File: config.mk
export PLATFORM = asap7
export DESIGN_NAME = m_dm_ctrl_flat
export DESIGN_NICKNAME = d
export VERILOG_FILES = /design/src/rtl/m_dm_ctrl_if.sv /design/src/rtl/m_dm_ctrl.sv /design/src/flat_wrapper.sv
export SDC_FILE = /design/constraint.sdc
export NUM_CORES = 1
export LEC_CHECK = 0
export BUFFER_PORTS_ARGS = -buffer_cell BUFx2_ASAP7_75t_R
export CORE_MARGIN = 1.5
export CORE_UTILIZATION = 51
export CORNER = WC
export DETAILED_ROUTE_END_ITERATION = 10
export PLACE_DENSITY = 0.91
export SETUP_SLACK_MARGIN = 10.0
export SYNTH_ARGS = -nofsm -noshare
export SYNTH_HDL_FRONTEND = slang
export SYNTH_SLANG_ARGS = --single-unit
File: constraint.sdc
# times in ps, capacitances in fF
create_clock -name clk -period 1115 [get_ports clk]
set_input_delay 223 -clock clk [delete_from_list [all_inputs] [get_ports clk]]
set_output_delay 223 -clock clk [all_outputs]
set_load 3 [all_outputs]
File: src/rtl/m_dm_ctrl_if.sv
// Bundle of the M-stage pipeline controls and the data-memory request/ready bus
// seen by m_dm_ctrl (slave view) and its environment (master view).
interface m_dm_ctrl_if;
  logic        MemRead;
  logic        MemWrite;
  logic [1:0]  Size;
  logic [31:0] Addr;
  logic [31:0] WD;
  logic        m_data_req;
  logic        m_data_ready;
  logic [31:0] m_data_addr;
  logic [31:0] m_data_wdata;
  logic [3:0]  m_data_byteen;
  logic [31:0] m_data_rdata;
  logic [31:0] DMRaw;
  logic        Stall;
  logic        AdEL;
  logic        AdES;

  modport slave (
    input  MemRead, MemWrite, Size, Addr, WD, m_data_ready, m_data_rdata,
    output m_data_req, m_data_addr, m_data_wdata, m_data_byteen, DMRaw, Stall, AdEL, AdES
  );

  modport master (
    output MemRead, MemWrite, Size, Addr, WD, m_data_ready, m_data_rdata,
    input  m_data_req, m_data_addr, m_data_wdata, m_data_byteen, DMRaw, Stall, AdEL, AdES
  );
endinterface

File: src/rtl/m_dm_ctrl.sv
// M-stage data-memory access controller: one outstanding request, pipeline stall until ready.
// Optional alignment trap (AdEL/AdES) is built in when ALIGN_CHECK_EN is defined.
//
// state | meaning
// IDLE  | no request; an access latches the request registers and stalls
// BUSY  | request held on the bus until m_data_ready
// DONE  | request finished, stall released so the pipeline advances
module m_dm_ctrl (
  input  logic        clk,
  input  logic        reset,
  m_dm_ctrl_if.slave  bus
);
  localparam logic [1:0] S_IDLE = 2'd0;
  localparam logic [1:0] S_BUSY = 2'd1;
  localparam logic [1:0] S_DONE = 2'd2;

  logic [1:0]  r_state;
  logic [31:0] r_addr;
  logic [31:0] r_wdata;
  logic [3:0]  r_byteen;
  logic        r_read;
  logic [31:0] r_dmraw;

  logic        w_access;
  logic        w_is_store;
  logic        w_misaligned;
  logic        w_idle;
  logic        w_busy;
  logic        w_start;
  logic [3:0]  w_byteen_st;
  logic [31:0] w_wdata;

  assign w_access   = bus.MemRead | bus.MemWrite;
  assign w_is_store = bus.MemWrite;
  assign w_idle     = (r_state == S_IDLE);
  assign w_busy     = (r_state == S_BUSY);

`ifdef ALIGN_CHECK_EN
  assign w_misaligned = ((bus.Size == 2'd1) & bus.Addr[0]) |
                        (bus.Size[1] & (|bus.Addr[1:0]));
`else
  assign w_misaligned = 1'b0;
`endif

  assign w_start = w_idle & w_access & ~w_misaligned;

  always_comb begin
    w_byteen_st = 4'b1111;
    w_wdata     = bus.WD;
    case (bus.Size)
      2'd0: begin
        w_byteen_st = 4'b0001 << bus.Addr[1:0];
        w_wdata     = {4{bus.WD[7:0]}};
      end
      2'd1: begin
        w_byteen_st = bus.Addr[1] ? 4'b1100 : 4'b0011;
        w_wdata     = {2{bus.WD[15:0]}};
      end
      default: begin
        w_byteen_st = 4'b1111;
        w_wdata     = bus.WD;
      end
    endcase
  end

  always_ff @(posedge clk or posedge reset) begin
    if (reset) begin
      r_state  <= S_IDLE;
      r_addr   <= 32'd0;
      r_wdata  <= 32'd0;
      r_byteen <= 4'd0;
      r_read   <= 1'b0;
      r_dmraw  <= 32'd0;
    end else begin
      case (r_state)
        S_IDLE: begin
          if (w_start) begin
            r_addr   <= {bus.Addr[31:2], 2'b00};
            r_wdata  <= w_wdata;
            r_byteen <= w_is_store ? w_byteen_st : 4'b0000;
            r_read   <= ~w_is_store;
            r_state  <= S_BUSY;
          end
        end
        S_BUSY: begin
          if (bus.m_data_ready) begin
            if (r_read) r_dmraw <= bus.m_data_rdata;
            r_state <= S_DONE;
          end
        end
        S_DONE:  r_state <= S_IDLE;
        default: r_state <= S_IDLE;
      endcase
    end
  end

  // Bus outputs are only meaningful while the request is outstanding.
  assign bus.m_data_req    = w_busy;
  assign bus.m_data_addr   = w_busy ? r_addr   : 32'd0;
  assign bus.m_data_wdata  = w_busy ? r_wdata  : 32'd0;
  assign bus.m_data_byteen = w_busy ? r_byteen : 4'd0;
  assign bus.DMRaw         = r_dmraw;
  assign bus.Stall         = ~reset & (w_start | w_busy);

`ifdef ALIGN_CHECK_EN
  assign bus.AdEL = ~reset & w_idle & w_access & w_misaligned & ~w_is_store;
  assign bus.AdES = ~reset & w_idle & w_access & w_misaligned & w_is_store;
`else
  assign bus.AdEL = 1'b0;
  assign bus.AdES = 1'b0;
`endif
endmodule

File: src/flat_wrapper.sv
// flat-port wrapper written by rule: the top's interface ports become plain ports
module m_dm_ctrl_flat 
  (clk, reset, bus_MemRead, bus_MemWrite, bus_Size, bus_Addr, bus_WD, bus_m_data_ready, bus_m_data_rdata, bus_m_data_req, bus_m_data_addr, bus_m_data_wdata, bus_m_data_byteen, bus_DMRaw, bus_Stall, bus_AdEL, bus_AdES);
  m_dm_ctrl_if bus_i ();
  input  logic clk;
  input  logic reset;
  input wire logic [$bits(bus_i.MemRead)-1:0] bus_MemRead;
  input wire logic [$bits(bus_i.MemWrite)-1:0] bus_MemWrite;
  input wire logic [$bits(bus_i.Size)-1:0] bus_Size;
  input wire logic [$bits(bus_i.Addr)-1:0] bus_Addr;
  input wire logic [$bits(bus_i.WD)-1:0] bus_WD;
  input wire logic [$bits(bus_i.m_data_ready)-1:0] bus_m_data_ready;
  input wire logic [$bits(bus_i.m_data_rdata)-1:0] bus_m_data_rdata;
  output wire logic [$bits(bus_i.m_data_req)-1:0] bus_m_data_req;
  output wire logic [$bits(bus_i.m_data_addr)-1:0] bus_m_data_addr;
  output wire logic [$bits(bus_i.m_data_wdata)-1:0] bus_m_data_wdata;
  output wire logic [$bits(bus_i.m_data_byteen)-1:0] bus_m_data_byteen;
  output wire logic [$bits(bus_i.DMRaw)-1:0] bus_DMRaw;
  output wire logic [$bits(bus_i.Stall)-1:0] bus_Stall;
  output wire logic [$bits(bus_i.AdEL)-1:0] bus_AdEL;
  output wire logic [$bits(bus_i.AdES)-1:0] bus_AdES;
  assign bus_i.MemRead = bus_MemRead;
  assign bus_i.MemWrite = bus_MemWrite;
  assign bus_i.Size = bus_Size;
  assign bus_i.Addr = bus_Addr;
  assign bus_i.WD = bus_WD;
  assign bus_i.m_data_ready = bus_m_data_ready;
  assign bus_i.m_data_rdata = bus_m_data_rdata;
  assign bus_m_data_req = bus_i.m_data_req;
  assign bus_m_data_addr = bus_i.m_data_addr;
  assign bus_m_data_wdata = bus_i.m_data_wdata;
  assign bus_m_data_byteen = bus_i.m_data_byteen;
  assign bus_DMRaw = bus_i.DMRaw;
  assign bus_Stall = bus_i.Stall;
  assign bus_AdEL = bus_i.AdEL;
  assign bus_AdES = bus_i.AdES;
  m_dm_ctrl u_core (.clk(clk), .reset(reset), .bus(bus_i));
endmodule
# Yosys cells after proc, flatten, opt, wreduce, memory -nomap -nowiden

Cells that the tools add are included.

Register bits: 101
Output and inout bits: 104

Equal/unequal tests: 4
Shifts and indexed selects: 1
Muxes and demuxes: 10
Bitwise logic cells: 6
Reductions and logical operators: 5

Operators by type and width:

| kind                                                               | number |
|---|---|
| 32-bit two-way mux                                                 | 2 |
| 32-bit case mux with 2 select lines                                | 1 |
| 4-bit two-way mux                                                  | 3 |
| 4-bit case mux with 2 select lines                                 | 1 |
| 2-bit by 1-bit == test with 1-bit output (second input constant)   | 2 |
| 2-bit logical NOT                                                  | 2 |
| 2-bit two-way mux                                                  | 2 |
| 2-bit inequality test (second input constant)                      | 2 |
| 2-bit case mux with 2 select lines                                 | 1 |
| 2-bit AND reduction                                                | 2 |
| 1-bit by 2-bit left shift with 4-bit output (first input constant) | 1 |
| 3-bit AND reduction                                                | 1 |
| 1-bit bitwise AND                                                  | 2 |
| 1-bit NOT                                                          | 2 |
| 1-bit bitwise OR                                                   | 2 |

# Longest topological paths before layout

Gate-level depths: netlist (run 1).

Word-level depth: 4
Gate-level depth with buffers: 7
Depth with buffers taken out: 4

# Least setup slack after synthesis (run 1)

Ideal clock, no wire load.

Kind: in2out
Start point: input port reset
End point: output port bus_Stall
Arrival: 847.1 ps
Data required time: 892.0 ps
Setup slack: 44.9 ps
Stages: 2
Cell sequence: INVx1 OA21x2

Word-level cells in the longest chain between the ends: 2

Ends and longest elaborated chain:

| what               | line               | RTL |
|---|---|---|
| start: declaration | flat_wrapper.sv:6  | `input logic reset;` |
| 1-bit NOT          | m_dm_ctrl.sv:103   | `assign bus.Stall = ~reset & (w_start \| w_busy);` |
| 1-bit bitwise AND  | m_dm_ctrl.sv:103   |  |
| end: declaration   | flat_wrapper.sv:19 | `output wire logic [$bits(bus_i.Stall)-1:0] bus_Stall;` |

Every way passes these cells.

# Worst setup path in the final report (run 1)

Start point: register u_core.r_state[0]
End point: output port bus_m_data_wdata[5]

Word-level cells in the longest chain between the ends: 2

Ends and longest elaborated chain:

| what                                     | line               | RTL |
|---|---|---|
| start: declaration                       | m_dm_ctrl.sv:17    | `logic [1:0] r_state;` |
| start signal: assignment                 | m_dm_ctrl.sv:68    | `r_state <= S_IDLE;` |
| start signal: assignment                 | m_dm_ctrl.sv:82    | `r_state <= S_BUSY;` |
| start signal: assignment                 | m_dm_ctrl.sv:88    | `r_state <= S_DONE;` |
| 2-bit by 1-bit == test with 1-bit output | m_dm_ctrl.sv:36    | `assign w_busy = (r_state == S_BUSY);` |
| 32-bit two-way mux                       | m_dm_ctrl.sv:100   | `assign bus.m_data_wdata = w_busy ? r_wdata : 32'd0;` |
| end: declaration                         | flat_wrapper.sv:16 | `output wire logic [$bits(bus_i.m_data_wdata)-1:0] bus_m_data_wdata;` |

Every way passes these cells.

==> tab_implementation.tex, run 1 <==
\begin{tabular}{lr}
\hline
Metric & Value \\
\hline
\multicolumn{2}{l}{\textbf{Run status}} \\
\quad Run status & finished, final reports clean \\
\multicolumn{2}{l}{\textbf{Cells and area}} \\
\quad Synthesis-to-layout area growth & 27.9\% \\
\quad Utilization of the core after routing & 66.2\% \\
\quad Area of the multi-input gates & 29.2 um\^{}2 \\
\quad FILL cells & 742 \\
\quad Final nets & 885 \\
\quad Count of antenna diodes in the layout & 0 \\
\quad Seq. cell area & 38.3 um\^{}2 \\
\quad Share of layout cells above drive strength 1 & 41.9\% \\
\multicolumn{2}{l}{\textbf{Synthesis}} \\
\quad Number of different library cells in the post-synthesis netlist & 21 \\
\quad Share of Yosys cell area claimed by the top area cell type & 51.9\% \\
\quad Cell area after technology mapping & 73.7 um\^{}2 \\
\quad Synthesized area divided by synthesized cell count & 0.147 um\^{}2 \\
\quad Dominant cell type by area after synthesis & DFFASRHQNx1\_ASAP7\_75t\_R \\
\quad Proportion of synthesized chip area in sequential cells & 51.9\% \\
\quad Register bit total from synthesis & 101 \\
\quad Number of instances in the synthesized netlist & 501 \\
\quad Leading post-synthesis cells by cell area & DFFASRHQNx1\_ASAP7\_75t\_R, NAND2x1\_ASAP7\_75t\_R, OA21x2\_ASAP7\_75t\_R \\
\quad Total of warnings raised by yosys & 1 \\
\multicolumn{2}{l}{\textbf{Detailed routing}} \\
\quad Post-detailed-route count of antenna-violating nets & 0 \\
\quad DR DRC count & 0 \\
\quad Via count & 5613 \\
\quad Mean routed wirelength per cell & 2.03 um \\
\quad Total detailed-routing wirelength & 1.78 mm \\
\quad Routed vias/inst & 6.42 \\
\quad Number of detailed-route iterations in the first pass & 3 \\
\quad Iteration-0 DRC count of the detailed router & 153 \\
\multicolumn{2}{l}{\textbf{Die}} \\
\quad Std cell rows & 44 \\
\quad Number of top-level pins & 207 \\
\quad Die footprint & 226 um\^{}2 \\
\quad Initial core utilization & 51.8\% \\
\quad Die Width & 15.0 um \\
\quad Standard cell core area & 142 um\^{}2 \\
\quad Vertical die dimension & 15.0 um \\
\multicolumn{2}{l}{\textbf{Worst setup path}} \\
\quad Arrival time of the worst setup path & 523 ps \\
\quad R2R setup slack & 601 ps \\
\quad Worst endpoint required time & 892 ps \\
\quad Worst setup EP type & primary output \\
\quad Depth of the worst register-to-register path & 4 \\
\quad Critical Path Source Type & register \\
\quad Crit Path Class & register to primary output \\
\quad Maximum fanout encountered on the critical timing path & 62 \\
\multicolumn{2}{l}{\textbf{STA}} \\
\quad Transition time at the pin with the least slew margin & 289 ps \\
\quad Setup Total Neg Slack & 0 ps \\
\quad Final count of negative-setup-slack endpoints & 0 \\
\quad Final Slew Violations & 0 \\
\quad Worst-case setup margin in the final layout & 369 ps \\
\quad Part of the cycle the worst path needs & 66.9\% \\
\quad Shortest period the worst path allows & 746 ps \\
\quad Max-slew headroom & 9.81\% \\
\quad Number of hold violations in the final report & 0 \\
\quad Unrepaired setup endpoints after global routing & no \\
\quad Achievable Freq & 1340 MHz \\
\quad Worst Skew & 6.55 ps \\
\multicolumn{2}{l}{\textbf{CTS}} \\
\quad TritonCTS clock tree & built \\
\quad Hold buffer count at cts & 0 \\
\quad Post-CTS resize count & 0 \\
\quad Worst-Skew Late Latency & 95 ps \\
\quad Maximum level of the CTS H-tree & 3 \\
\quad CTS Root Buffer Type & BUFx4\_ASAP7\_75t\_R \\
\quad Number of setup buffers added after CTS & 0 \\
\quad Total clock buffers created by CTS & 9 \\
\quad Clock slew at the register clock pins of the worst setup and hold paths & 41 ps \\
\quad CTS Buffer Depth & 2 \\
\quad TritonCTS sink count & 101 \\
\multicolumn{2}{l}{\textbf{Pwr}} \\
\quad Leakage power & 0.847 uW \\
\quad Pwr/cell area & 5140 nW/um\^{}2 \\
\quad Worst vdd rail ir drop & 1.30 mV \\
\multicolumn{2}{l}{\textbf{Global route}} \\
\quad Pin count of the biggest net entering global routing & 67 \\
\quad Grt ovf & 0 \\
\quad Wire length of the first global-routing pass & 2.75 mm \\
\quad Vias in the first global route & 5400 \\
\quad Total Routing Usage GR & 9.41\% \\
\multicolumn{2}{l}{\textbf{Placed design}} \\
\quad Count of input and output buffers & 202 \\
\quad Worst setup timing slack at the placement stage & 458 ps \\
\quad DP HPWL & 1.37 mm \\
\quad Final estimated routing congestion in global placement & 0.553 \\
\multicolumn{2}{l}{\textbf{Hold path}} \\
\quad Hold Path Depth & 1 \\
\quad Type of the most critical hold path & register to register \\
\multicolumn{2}{l}{\textbf{Flow run}} \\
\quad Max-capacitance violation count & 0 \\
\hline
\end{tabular}
==> per-layer routing <==
| metal | wire, um | global-route usage [%] | part of all wire [%] |
|---|---|---|---|
| M2 | 538 | 18.2 | 30 |
| M3 | 885 | 19.6 | 50 |
| M4 | 191 | 2.84 | 11 |
| M5 | 159 | 5.48 | 9.0 |
| M6 | 0 | 0 | 0 |
| M7 | 0 | 0 | 0 |
==> registers in the layout, indices dropped and copies added (netlist names) <==
signal,cells
u_core.bus.DMRaw,32
u_core.r_addr,30
u_core.r_state,2
u_core.r_byteen,4
u_core.r_wdata,32
u_core.r_read,1
==> report_power, final <==
group          internal, uW  total, uW  switching (uW)
sequential              149        183            33.7
clock                  20.6       47.1            26.5
combinational           115        254             138
==> worst paths after layout <==
check | from | to
min in group asynchronous | reset | u_core.bus.DMRaw[4]$_DFFE_PP0P_
max in group asynchronous | reset | u_core.r_wdata[23]$_DFFE_PP0P_
hold / removal | u_core.r_wdata[14]$_DFFE_PP0P_ | u_core.r_wdata[14]$_DFFE_PP0P_
hold reg to reg | u_core.r_wdata[14]$_DFFE_PP0P_ | u_core.r_wdata[14]$_DFFE_PP0P_
setup / recovery | u_core.r_state[0]$_DFFE_PP0P_ | bus_m_data_wdata[5]
setup reg to reg | u_core.r_state[1]$_DFFE_PP0P_ | u_core.r_addr[15]$_DFFE_PP0P_
==> cells in the mapped netlist <==
library cell               n
DFFASRHQNx1_ASAP7_75t_R  101
NAND2x1_ASAP7_75t_R       96
OA21x2_ASAP7_75t_R        80
NOR2x1_ASAP7_75t_R        64
INVx1_ASAP7_75t_R         59
BUFx2_ASAP7_75t_R         22
AOI21x1_ASAP7_75t_R       16
OA211x2_ASAP7_75t_R       16
BUFx3_ASAP7_75t_R         12
AO222x2_ASAP7_75t_R        8
BUFx6f_ASAP7_75t_R         6
AND3x1_ASAP7_75t_R         5
AO21x1_ASAP7_75t_R         5
AO32x1_ASAP7_75t_R         4
AND2x4_ASAP7_75t_R         1
AOI22x1_ASAP7_75t_R        1
OAI21x1_ASAP7_75t_R        1
OR2x2_ASAP7_75t_R          1
OR4x1_ASAP7_75t_R          1
TIEHIx1_ASAP7_75t_R        1
TIELOx1_ASAP7_75t_R        1
==> area by class of cell <==
cell class / instances / share of cell area [%]
well taps: 88 / 2.72
tie cells: 105 / 4.87
clock inverters: 2 / 0.201
clock buffers: 13 / 1.64
multi-input cells: 299 / 31.0
flip-flops and latches: 101 / 40.6
inverters: 59 / 2.78
repair buffers: 207 / 16.2
==> metrics by stage <==
stage	hold slack [ps]	total power, uW	cell area, um^2	cells
finish	86.0	484	94.3	874
global route	89.3	502	94.3	874
CTS	86.6	486	94.3	874
detailed placement	87.3	440	92.5	859
global placement	86.7	435	92.5	859
floorplan	81.6	377	78.2	604
==> placed cells by master (no fill, tap or decap), types with 2 or more instances in the layout <==
cell                     instances
TIEHIx1_ASAP7_75t_R            101
OA211x2_ASAP7_75t_R             16
NAND2x1_ASAP7_75t_R             96
BUFx8_ASAP7_75t_R                2
BUFx4_ASAP7_75t_R                9
BUFx2_ASAP7_75t_R              204
AOI21x1_ASAP7_75t_R             16
NOR2x1_ASAP7_75t_R              64
AO21x1_ASAP7_75t_R               5
BUFx5_ASAP7_75t_R                3
INVx4_ASAP7_75t_R                2
AND3x1_ASAP7_75t_R               5
OA21x2_ASAP7_75t_R              80
TIELOx1_ASAP7_75t_R              4
INVx1_ASAP7_75t_R               58
AO32x1_ASAP7_75t_R               4
AO222x2_ASAP7_75t_R              8
DFFASRHQNx1_ASAP7_75t_R        101
==> logic make-up (layout without fill, tap and decap cells) <==
kind of cell	after synthesis	after routing	share of synthesized area, %
AOI/OAI and AO/OA	131	131	19.6
buffers and inverters	99	281	8.29
other	2	105	0.119
DFF	101	101	51.9
and+or+nand+nor	168	168	20.0
==> critical path: stages (launching register included) <==
cell and delay, ps:
DFFASRHQNx1_ASAP7_75t_R 107, INVx1_ASAP7_75t_R 44, NAND2x1_ASAP7_75t_R 32, BUFx5_ASAP7_75t_R 118, NOR2x1_ASAP7_75t_R 52, BUFx2_ASAP7_75t_R 50
Note: power is estimated with default switching activity, not from simulation.
==> inputs of run 2 (changes only) <==
==> constraint.sdc (replaced) <==
# times in ps, capacitances in fF
create_clock -name clk -period 690 [get_ports clk]
set_input_delay 138 -clock clk [delete_from_list [all_inputs] [get_ports clk]]
set_output_delay 138 -clock clk [all_outputs]
set_load 3 [all_outputs]
==> run 2 against run 1 <==
First-iteration DRC count increased by 20%; largest power group unchanged; final cell count grew 0.57%; combinational power up 61%; sequential share of layout area fell by 0.21 points; setup slack worse by 340 ps; power increased by 62%; critical endpoint is now bus_m_data_wdata[11].
==> tab_implementation.tex, run 2 (synthesis results as in run 1) <==
\begin{tabular}{lr}
\hline
Metric & Value \\
\hline
\multicolumn{2}{l}{\textbf{Cells and area}} \\
\quad Utilization of the core after routing & 66.5\% \\
\quad Most used cells in the layout excluding fill and tap cells & BUFx2\_ASAP7\_75t\_R, DFFASRHQNx1\_ASAP7\_75t\_R, TIEHIx1\_ASAP7\_75t\_R \\
\quad Final nets & 889 \\
\quad Area of the multi-input gates & 29.2 um\^{}2 \\
\quad FILL cells & 702 \\
\quad Most common library cell in the layout ignoring fill and taps & BUFx2\_ASAP7\_75t\_R \\
\quad Share of layout cells above drive strength 1 & 42.2\% \\
\quad Seq. cell area & 38.3 um\^{}2 \\
\quad Count of antenna diodes in the layout & 0 \\
\quad Synthesis-to-layout area growth & 28.6\% \\
\multicolumn{2}{l}{\textbf{STA}} \\
\quad Achievable Freq & 1520 MHz \\
\quad Max-slew headroom & 12.1\% \\
\quad Part of the cycle the worst path needs & 95.1\% \\
\quad Transition time at the pin with the least slew margin & 281 ps \\
\quad Worst Skew & 5.65 ps \\
\quad Final Slew Violations & 0 \\
\quad Final hold slack & 65.6 ps \\
\quad Final count of negative-setup-slack endpoints & 0 \\
\quad Unrepaired setup endpoints after global routing & no \\
\quad Number of hold violations in the final report & 0 \\
\quad Shortest period the worst path allows & 656 ps \\
\quad Setup Total Neg Slack & 0 ps \\
\multicolumn{2}{l}{\textbf{CTS}} \\
\quad Clock slew at the register clock pins of the worst setup and hold paths & 38 ps \\
\quad CTS Root Buffer Type & BUFx4\_ASAP7\_75t\_R \\
\quad Maximum level of the CTS H-tree & 3 \\
\quad Total clock buffers created by CTS & 9 \\
\quad Number of setup buffers added after CTS & 0 \\
\quad Post-CTS resize count & 0 \\
\quad TritonCTS sink count & 101 \\
\quad CTS Buffer Depth & 2 \\
\quad Hold buffer count at cts & 0 \\
\quad Worst-Skew Late Latency & 93 ps \\
\quad TritonCTS clock tree & built \\
\multicolumn{2}{l}{\textbf{Pwr}} \\
\quad Worst vdd rail ir drop & 2.09 mV \\
\quad Pwr/cell area & 8270 nW/um\^{}2 \\
\quad Post-layout power & 784 uW \\
\quad Leakage power & 0.854 uW \\
\multicolumn{2}{l}{\textbf{Die}} \\
\quad Die footprint & 226 um\^{}2 \\
\quad Initial core utilization & 51.8\% \\
\quad Number of top-level pins & 207 \\
\quad Standard cell core area & 142 um\^{}2 \\
\quad Vertical die dimension & 15.0 um \\
\quad Die Width & 15.0 um \\
\quad Std cell rows & 44 \\
\multicolumn{2}{l}{\textbf{Placed design}} \\
\quad DP HPWL & 1.41 mm \\
\quad Count of input and output buffers & 202 \\
\quad Final estimated routing congestion in global placement & 0.558 \\
\multicolumn{2}{l}{\textbf{Worst setup path}} \\
\quad Arrival time of the worst setup path & 518 ps \\
\quad Kind of cell adding the most delay to the critical path & buffers and inverters \\
\quad Worst endpoint required time & 552 ps \\
\quad R2R setup slack & 206 ps \\
\quad Worst setup EP type & primary output \\
\quad Crit Path Class & register to primary output \\
\quad Buffers and inverters on the worst path & 2 \\
\quad Critical Path Source Type & register \\
\quad Slowest stage delay, CP & 138 ps \\
\quad Slowest library cell on the worst path & DFFASRHQNx1\_ASAP7\_75t\_R \\
\quad CP cell instances & NAND2x1 -> BUFx2 -> NOR2x1 -> BUFx2 \\
\quad Maximum fanout encountered on the critical timing path & 27 \\
\quad Worst path most repeated cell & BUFx2\_ASAP7\_75t\_R \\
\multicolumn{2}{l}{\textbf{Global route}} \\
\quad Total Routing Usage GR & 9.48\% \\
\quad Vias in the first global route & 5256 \\
\quad Grt ovf & 0 \\
\quad Wire length of the first global-routing pass & 2.76 mm \\
\quad Pin count of the biggest net entering global routing & 65 \\
\multicolumn{2}{l}{\textbf{Hold path}} \\
\quad Type of the most critical hold path & input port to register \\
\multicolumn{2}{l}{\textbf{Detailed routing}} \\
\quad Post-detailed-route count of antenna-violating nets & 0 \\
\quad Iteration-0 DRC count of the detailed router & 183 \\
\quad Routed vias/inst & 6.41 \\
\quad Total detailed-routing wirelength & 1.78 mm \\
\quad DR DRC count & 0 \\
\quad Via count & 5631 \\
\quad Mean routed wirelength per cell & 2.03 um \\
\quad Number of detailed-route iterations in the first pass & 6 \\
\multicolumn{2}{l}{\textbf{Flow run}} \\
\quad Max-capacitance violation count & 0 \\
\multicolumn{2}{l}{\textbf{Run status}} \\
\quad Run status & finished, final reports clean \\
\hline
\end{tabular}
[run 2: changes by cell type in the layout (fill, tap and decap cells not counted), sizes merged]
| cell | delta |
|---|---|
| INV | -2 |
| BUF | +7 |
[run 2: power breakdown]
part / switching [uW] / internal, uW
clock: 40.8 / 36.9
combinational: 223 / 186
sequential: 55.2 / 241
total: 319 / 464
[run 2: metrics by stage]
step                instances  worst slack, ps  cell area, um^2
floorplan                 604             75.5             78.2
global placement          863              171             92.9
detailed placement        863              151             92.9
CTS                       879             39.7             94.8
global route              879             16.9             94.8
finish                    879             34.1             94.8
[run 2: layer usage]
| layer | up-vias | wire [um] | GRT usage, % |
|---|---|---|---|
| M2 | 2993 | 567 | 19.2 |
| M6 | 0 | 0 | 0 |
| M1 | 2057 | - | - |
| M5 | 0 | 159 | 5.21 |
| M3 | 432 | 873 | 19.0 |
| M7 | - | 0 | 0 |
| M4 | 149 | 184 | 3.19 |
[run 2: final cells by class]
class                   instances  area share, %
multi-input cells             299           30.8
clock buffers                  16           1.94
flip-flops and latches        101           40.4
well taps                      88           2.71
inverters                      59           2.77
repair buffers                211           16.5
tie cells                     105           4.85
[run 2: path summary, 6_finish.rpt]
path	start	end	cells after the start
setup / recovery	u_core.r_state[1]$_DFFE_PP0P_	bus_m_data_wdata[11]	4
hold reg to reg	u_core.r_wdata[15]$_DFFE_PP0P_	u_core.r_wdata[15]$_DFFE_PP0P_	1
hold / removal	bus_m_data_ready	u_core.r_state[1]$_DFFE_PP0P_	2
setup reg to reg	u_core.r_state[1]$_DFFE_PP0P_	u_core.r_addr[21]$_DFFE_PP0P_	5
max in group asynchronous	reset	u_core.r_wdata[0]$_DFFE_PP0P_	3
min in group asynchronous	reset	u_core.bus.DMRaw[12]$_DFFE_PP0P_	2
==> inputs of run 3 (changes only) <==
--- a/config.mk
+++ b/config.mk
@@ -7,10 +7,10 @@
 export LEC_CHECK = 0
 export BUFFER_PORTS_ARGS = -buffer_cell BUFx2_ASAP7_75t_R
 export CORE_MARGIN = 1.5
-export CORE_UTILIZATION = 51
+export CORE_UTILIZATION = 53
 export CORNER = WC
 export DETAILED_ROUTE_END_ITERATION = 10
-export PLACE_DENSITY = 0.91
+export PLACE_DENSITY = 0.93
 export SETUP_SLACK_MARGIN = 10.0
 export SYNTH_ARGS = -nofsm -noshare
 export SYNTH_HDL_FRONTEND = slang
==> constraint.sdc (replaced) <==
# times in ps, capacitances in fF
create_clock -name clk -period 770 [get_ports clk]
set_input_delay 154 -clock clk [delete_from_list [all_inputs] [get_ports clk]]
set_output_delay 154 -clock clk [all_outputs]
set_load 3 [all_outputs]
==> run 3 against run 2 <==
Power down 11%; first-iteration DRC count down 32%; combinational power down 10%; non-clock buffer count fell by 3; count of clock-buffer cells in the layout down 3; setup slack better by 47 ps; sequential power is 11% lower; global-route usage is essentially flat; die area is 3.0% lower; highest routed layer unchanged; register-to-register slack improved by 68 ps; clock skew grew 0.97 ps; largest power group unchanged; largest cell class unchanged.
==> tab_implementation.tex, run 3 (synthesis results as in run 1) <==
\begin{tabular}{lr}
\hline
Metric & Value \\
\hline
\multicolumn{2}{l}{\textbf{Global route}} \\
\quad Pin count of the biggest net entering global routing & 65 \\
\quad Vias in the first global route & 5405 \\
\quad Wire length of the first global-routing pass & 2.64 mm \\
\quad Grt ovf & 0 \\
\quad Total Routing Usage GR & 9.49\% \\
\multicolumn{2}{l}{\textbf{Pwr}} \\
\quad Switching portion of total power & 40.9\% \\
\quad Pwr/cell area & 7400 nW/um\^{}2 \\
\quad Internal power consumption & 410 uW \\
\quad Worst vdd rail ir drop & 2.73 mV \\
\quad Leakage power & 0.844 uW \\
\quad Proportion of power drawn by the clock network & 9.1\% \\
\quad Register share of total power & 38.0\% \\
\quad Combinational share of power & 52.9\% \\
\quad P\_sw & 285 uW \\
\multicolumn{2}{l}{\textbf{Worst setup path}} \\
\quad Slowest stage delay, CP & 138 ps \\
\quad Depth of the worst register-to-register path & 5 \\
\quad CP cell instances & NAND2x1 -> BUFx5 -> NOR2x1 -> BUFx2 \\
\quad Kind of cell adding the most delay to the critical path & buffers and inverters \\
\quad Critical Path Stages & 4 \\
\quad Slowest library cell on the worst path & DFFASRHQNx1\_ASAP7\_75t\_R \\
\quad Crit Path Class & register to primary output \\
\quad Buffers and inverters on the worst path & 2 \\
\quad Worst setup EP type & primary output \\
\quad Critical Path Source Type & register \\
\quad Arrival time of the worst setup path & 535 ps \\
\quad Maximum fanout encountered on the critical timing path & 62 \\
\quad Worst endpoint required time & 616 ps \\
\multicolumn{2}{l}{\textbf{Hold path}} \\
\quad Hold Path Depth & 2 \\
\quad Type of the most critical hold path & input port to register \\
\multicolumn{2}{l}{\textbf{STA}} \\
\quad Worst Skew & 6.62 ps \\
\quad Final count of negative-setup-slack endpoints & 0 \\
\quad Unrepaired setup endpoints after global routing & no \\
\quad Part of the cycle the worst path needs & 89.5\% \\
\quad Number of hold violations in the final report & 0 \\
\quad Achievable Freq & 1450 MHz \\
\quad Shortest period the worst path allows & 689 ps \\
\quad Max-slew headroom & 10.6\% \\
\quad Setup Total Neg Slack & 0 ps \\
\quad Transition time at the pin with the least slew margin & 286 ps \\
\quad Final Slew Violations & 0 \\
\multicolumn{2}{l}{\textbf{Die}} \\
\quad Initial core utilization & 53.9\% \\
\quad Std cell rows & 43 \\
\quad Die Width & 14.8 um \\
\quad Die footprint & 219 um\^{}2 \\
\quad Number of top-level pins & 207 \\
\quad Vertical die dimension & 14.8 um \\
\quad Standard cell core area & 137 um\^{}2 \\
\multicolumn{2}{l}{\textbf{Cells and area}} \\
\quad Synthesis-to-layout area growth & 27.6\% \\
\quad Utilization of the core after routing & 68.8\% \\
\quad Final nets & 886 \\
\quad Count of antenna diodes in the layout & 0 \\
\quad Most used cells in the layout excluding fill and tap cells & BUFx2\_ASAP7\_75t\_R, DFFASRHQNx1\_ASAP7\_75t\_R, TIEHIx1\_ASAP7\_75t\_R \\
\quad Share of layout cells above drive strength 1 & 41.9\% \\
\quad Most common library cell in the layout ignoring fill and taps & BUFx2\_ASAP7\_75t\_R \\
\multicolumn{2}{l}{\textbf{CTS}} \\
\quad CTS Buffer Depth & 2 \\
\quad Worst-Skew Late Latency & 94 ps \\
\quad Maximum level of the CTS H-tree & 3 \\
\quad Post-CTS resize count & 0 \\
\quad CTS Root Buffer Type & BUFx4\_ASAP7\_75t\_R \\
\quad Total clock buffers created by CTS & 9 \\
\quad Number of setup buffers added after CTS & 0 \\
\quad Clock slew at the register clock pins of the worst setup and hold paths & 40 ps \\
\quad TritonCTS sink count & 101 \\
\quad TritonCTS clock tree & built \\
\quad Hold buffer count at cts & 0 \\
\multicolumn{2}{l}{\textbf{Detailed routing}} \\
\quad DR DRC count & 0 \\
\quad Number of detailed-route iterations in the first pass & 4 \\
\quad Via count & 5588 \\
\quad M2 routed wirelength after detailed routing & 518 um \\
\quad Total detailed-routing wirelength & 1.74 mm \\
\quad Post-detailed-route count of antenna-violating nets & 0 \\
\quad Mean routed wirelength per cell & 1.99 um \\
\quad Routed vias/inst & 6.41 \\
\quad Routed M3 length & 832 um \\
\quad Iteration-0 DRC count of the detailed router & 124 \\
\quad M4 wire length & 199 um \\
\multicolumn{2}{l}{\textbf{Run status}} \\
\quad Run status & finished, final reports clean \\
\multicolumn{2}{l}{\textbf{Flow run}} \\
\quad Max-capacitance violation count & 0 \\
\multicolumn{2}{l}{\textbf{Placed design}} \\
\quad Count of input and output buffers & 202 \\
\quad Final estimated routing congestion in global placement & 0.580 \\
\quad DP HPWL & 1.36 mm \\
\hline
\end{tabular}
==> run 3: changes by cell type in the layout (fill, tap and decap cells not counted) <==
cell and delta:
BUFx10_ASAP7_75t_R +1, BUFx8_ASAP7_75t_R -3, BUFx3_ASAP7_75t_R +2, INVx3_ASAP7_75t_R +1
BUFx2_ASAP7_75t_R -4, BUFx5_ASAP7_75t_R -1, BUFx6f_ASAP7_75t_R -1
==> run 3: power groups by stage <==
| stage | Combinational (uW) | Clock [uW] | Sequential, uW |
|---|---|---|---|
| 2_1_floorplan | 283 | 0 | 262 |
| 3_3_place_gp | 362 | 0 | 267 |
| 3_5_place_dp | 367 | 0 | 269 |
| 4_1_cts | 369 | 63.6 | 265 |
| 5_1_grt | 385 | 66.7 | 269 |
| 6_report | 368 | 63.4 | 265 |
==> run 3: metal layers <==
layer	GRT usage, %	vias up	part of all wire (%)
M1	-	2049	-
M6	0	0	0
M3	19.3	454	48
M4	2.83	151	11
M2	18.6	2934	30
M5	5.99	0	11
M7	0	-	0
==> run 3: metrics by stage <==
stage | hold WS, ps | std cells | area (um^2) | setup slack (ps) | power (uW)
floorplan | 81.6 | 604 | 78.2 | 123 | 545
global placement | 86.5 | 858 | 92.6 | 213 | 630
detailed placement | 87.1 | 858 | 92.6 | 205 | 636
CTS | 78.8 | 872 | 94.1 | 103 | 697
global route | 74.3 | 872 | 94.1 | 62.4 | 720
finish | 82.2 | 872 | 94.1 | 80.7 | 696
==> run 3: layout make-up <==
type | instances | area, um^2
Clock buffer | 13 | 1.44
Clock inverter | 1 | 0.0729
Fill cell | 635 | 42.6
Inverter | 59 | 2.62
Multi-Input combinational cell | 299 | 29.2
Sequential cell | 101 | 38.3
Tap cell | 86 | 2.51
Tie cell | 105 | 4.59
Timing Repair Buffer | 208 | 15.3
==> run 3: final timing paths <==
kind | end | from | slack, ps
max | bus_m_data_addr[6] | u_core.r_state[1]$_DFFE_PP0P_ | 81
max reg2reg | u_core.r_addr[17]$_DFFE_PP0P_ | u_core.r_state[1]$_DFFE_PP0P_ | 274
min in group asynchronous | u_core.bus.DMRaw[10]$_DFFE_PP0P_ | reset | 96
min reg2reg | u_core.r_wdata[23]$_DFFE_PP0P_ | u_core.r_wdata[23]$_DFFE_PP0P_ | 87
min | u_core.r_state[1]$_DFFE_PP0P_ | bus_m_data_ready | 82
max in group asynchronous | u_core.r_addr[25]$_DFFE_PP0P_ | reset | 461
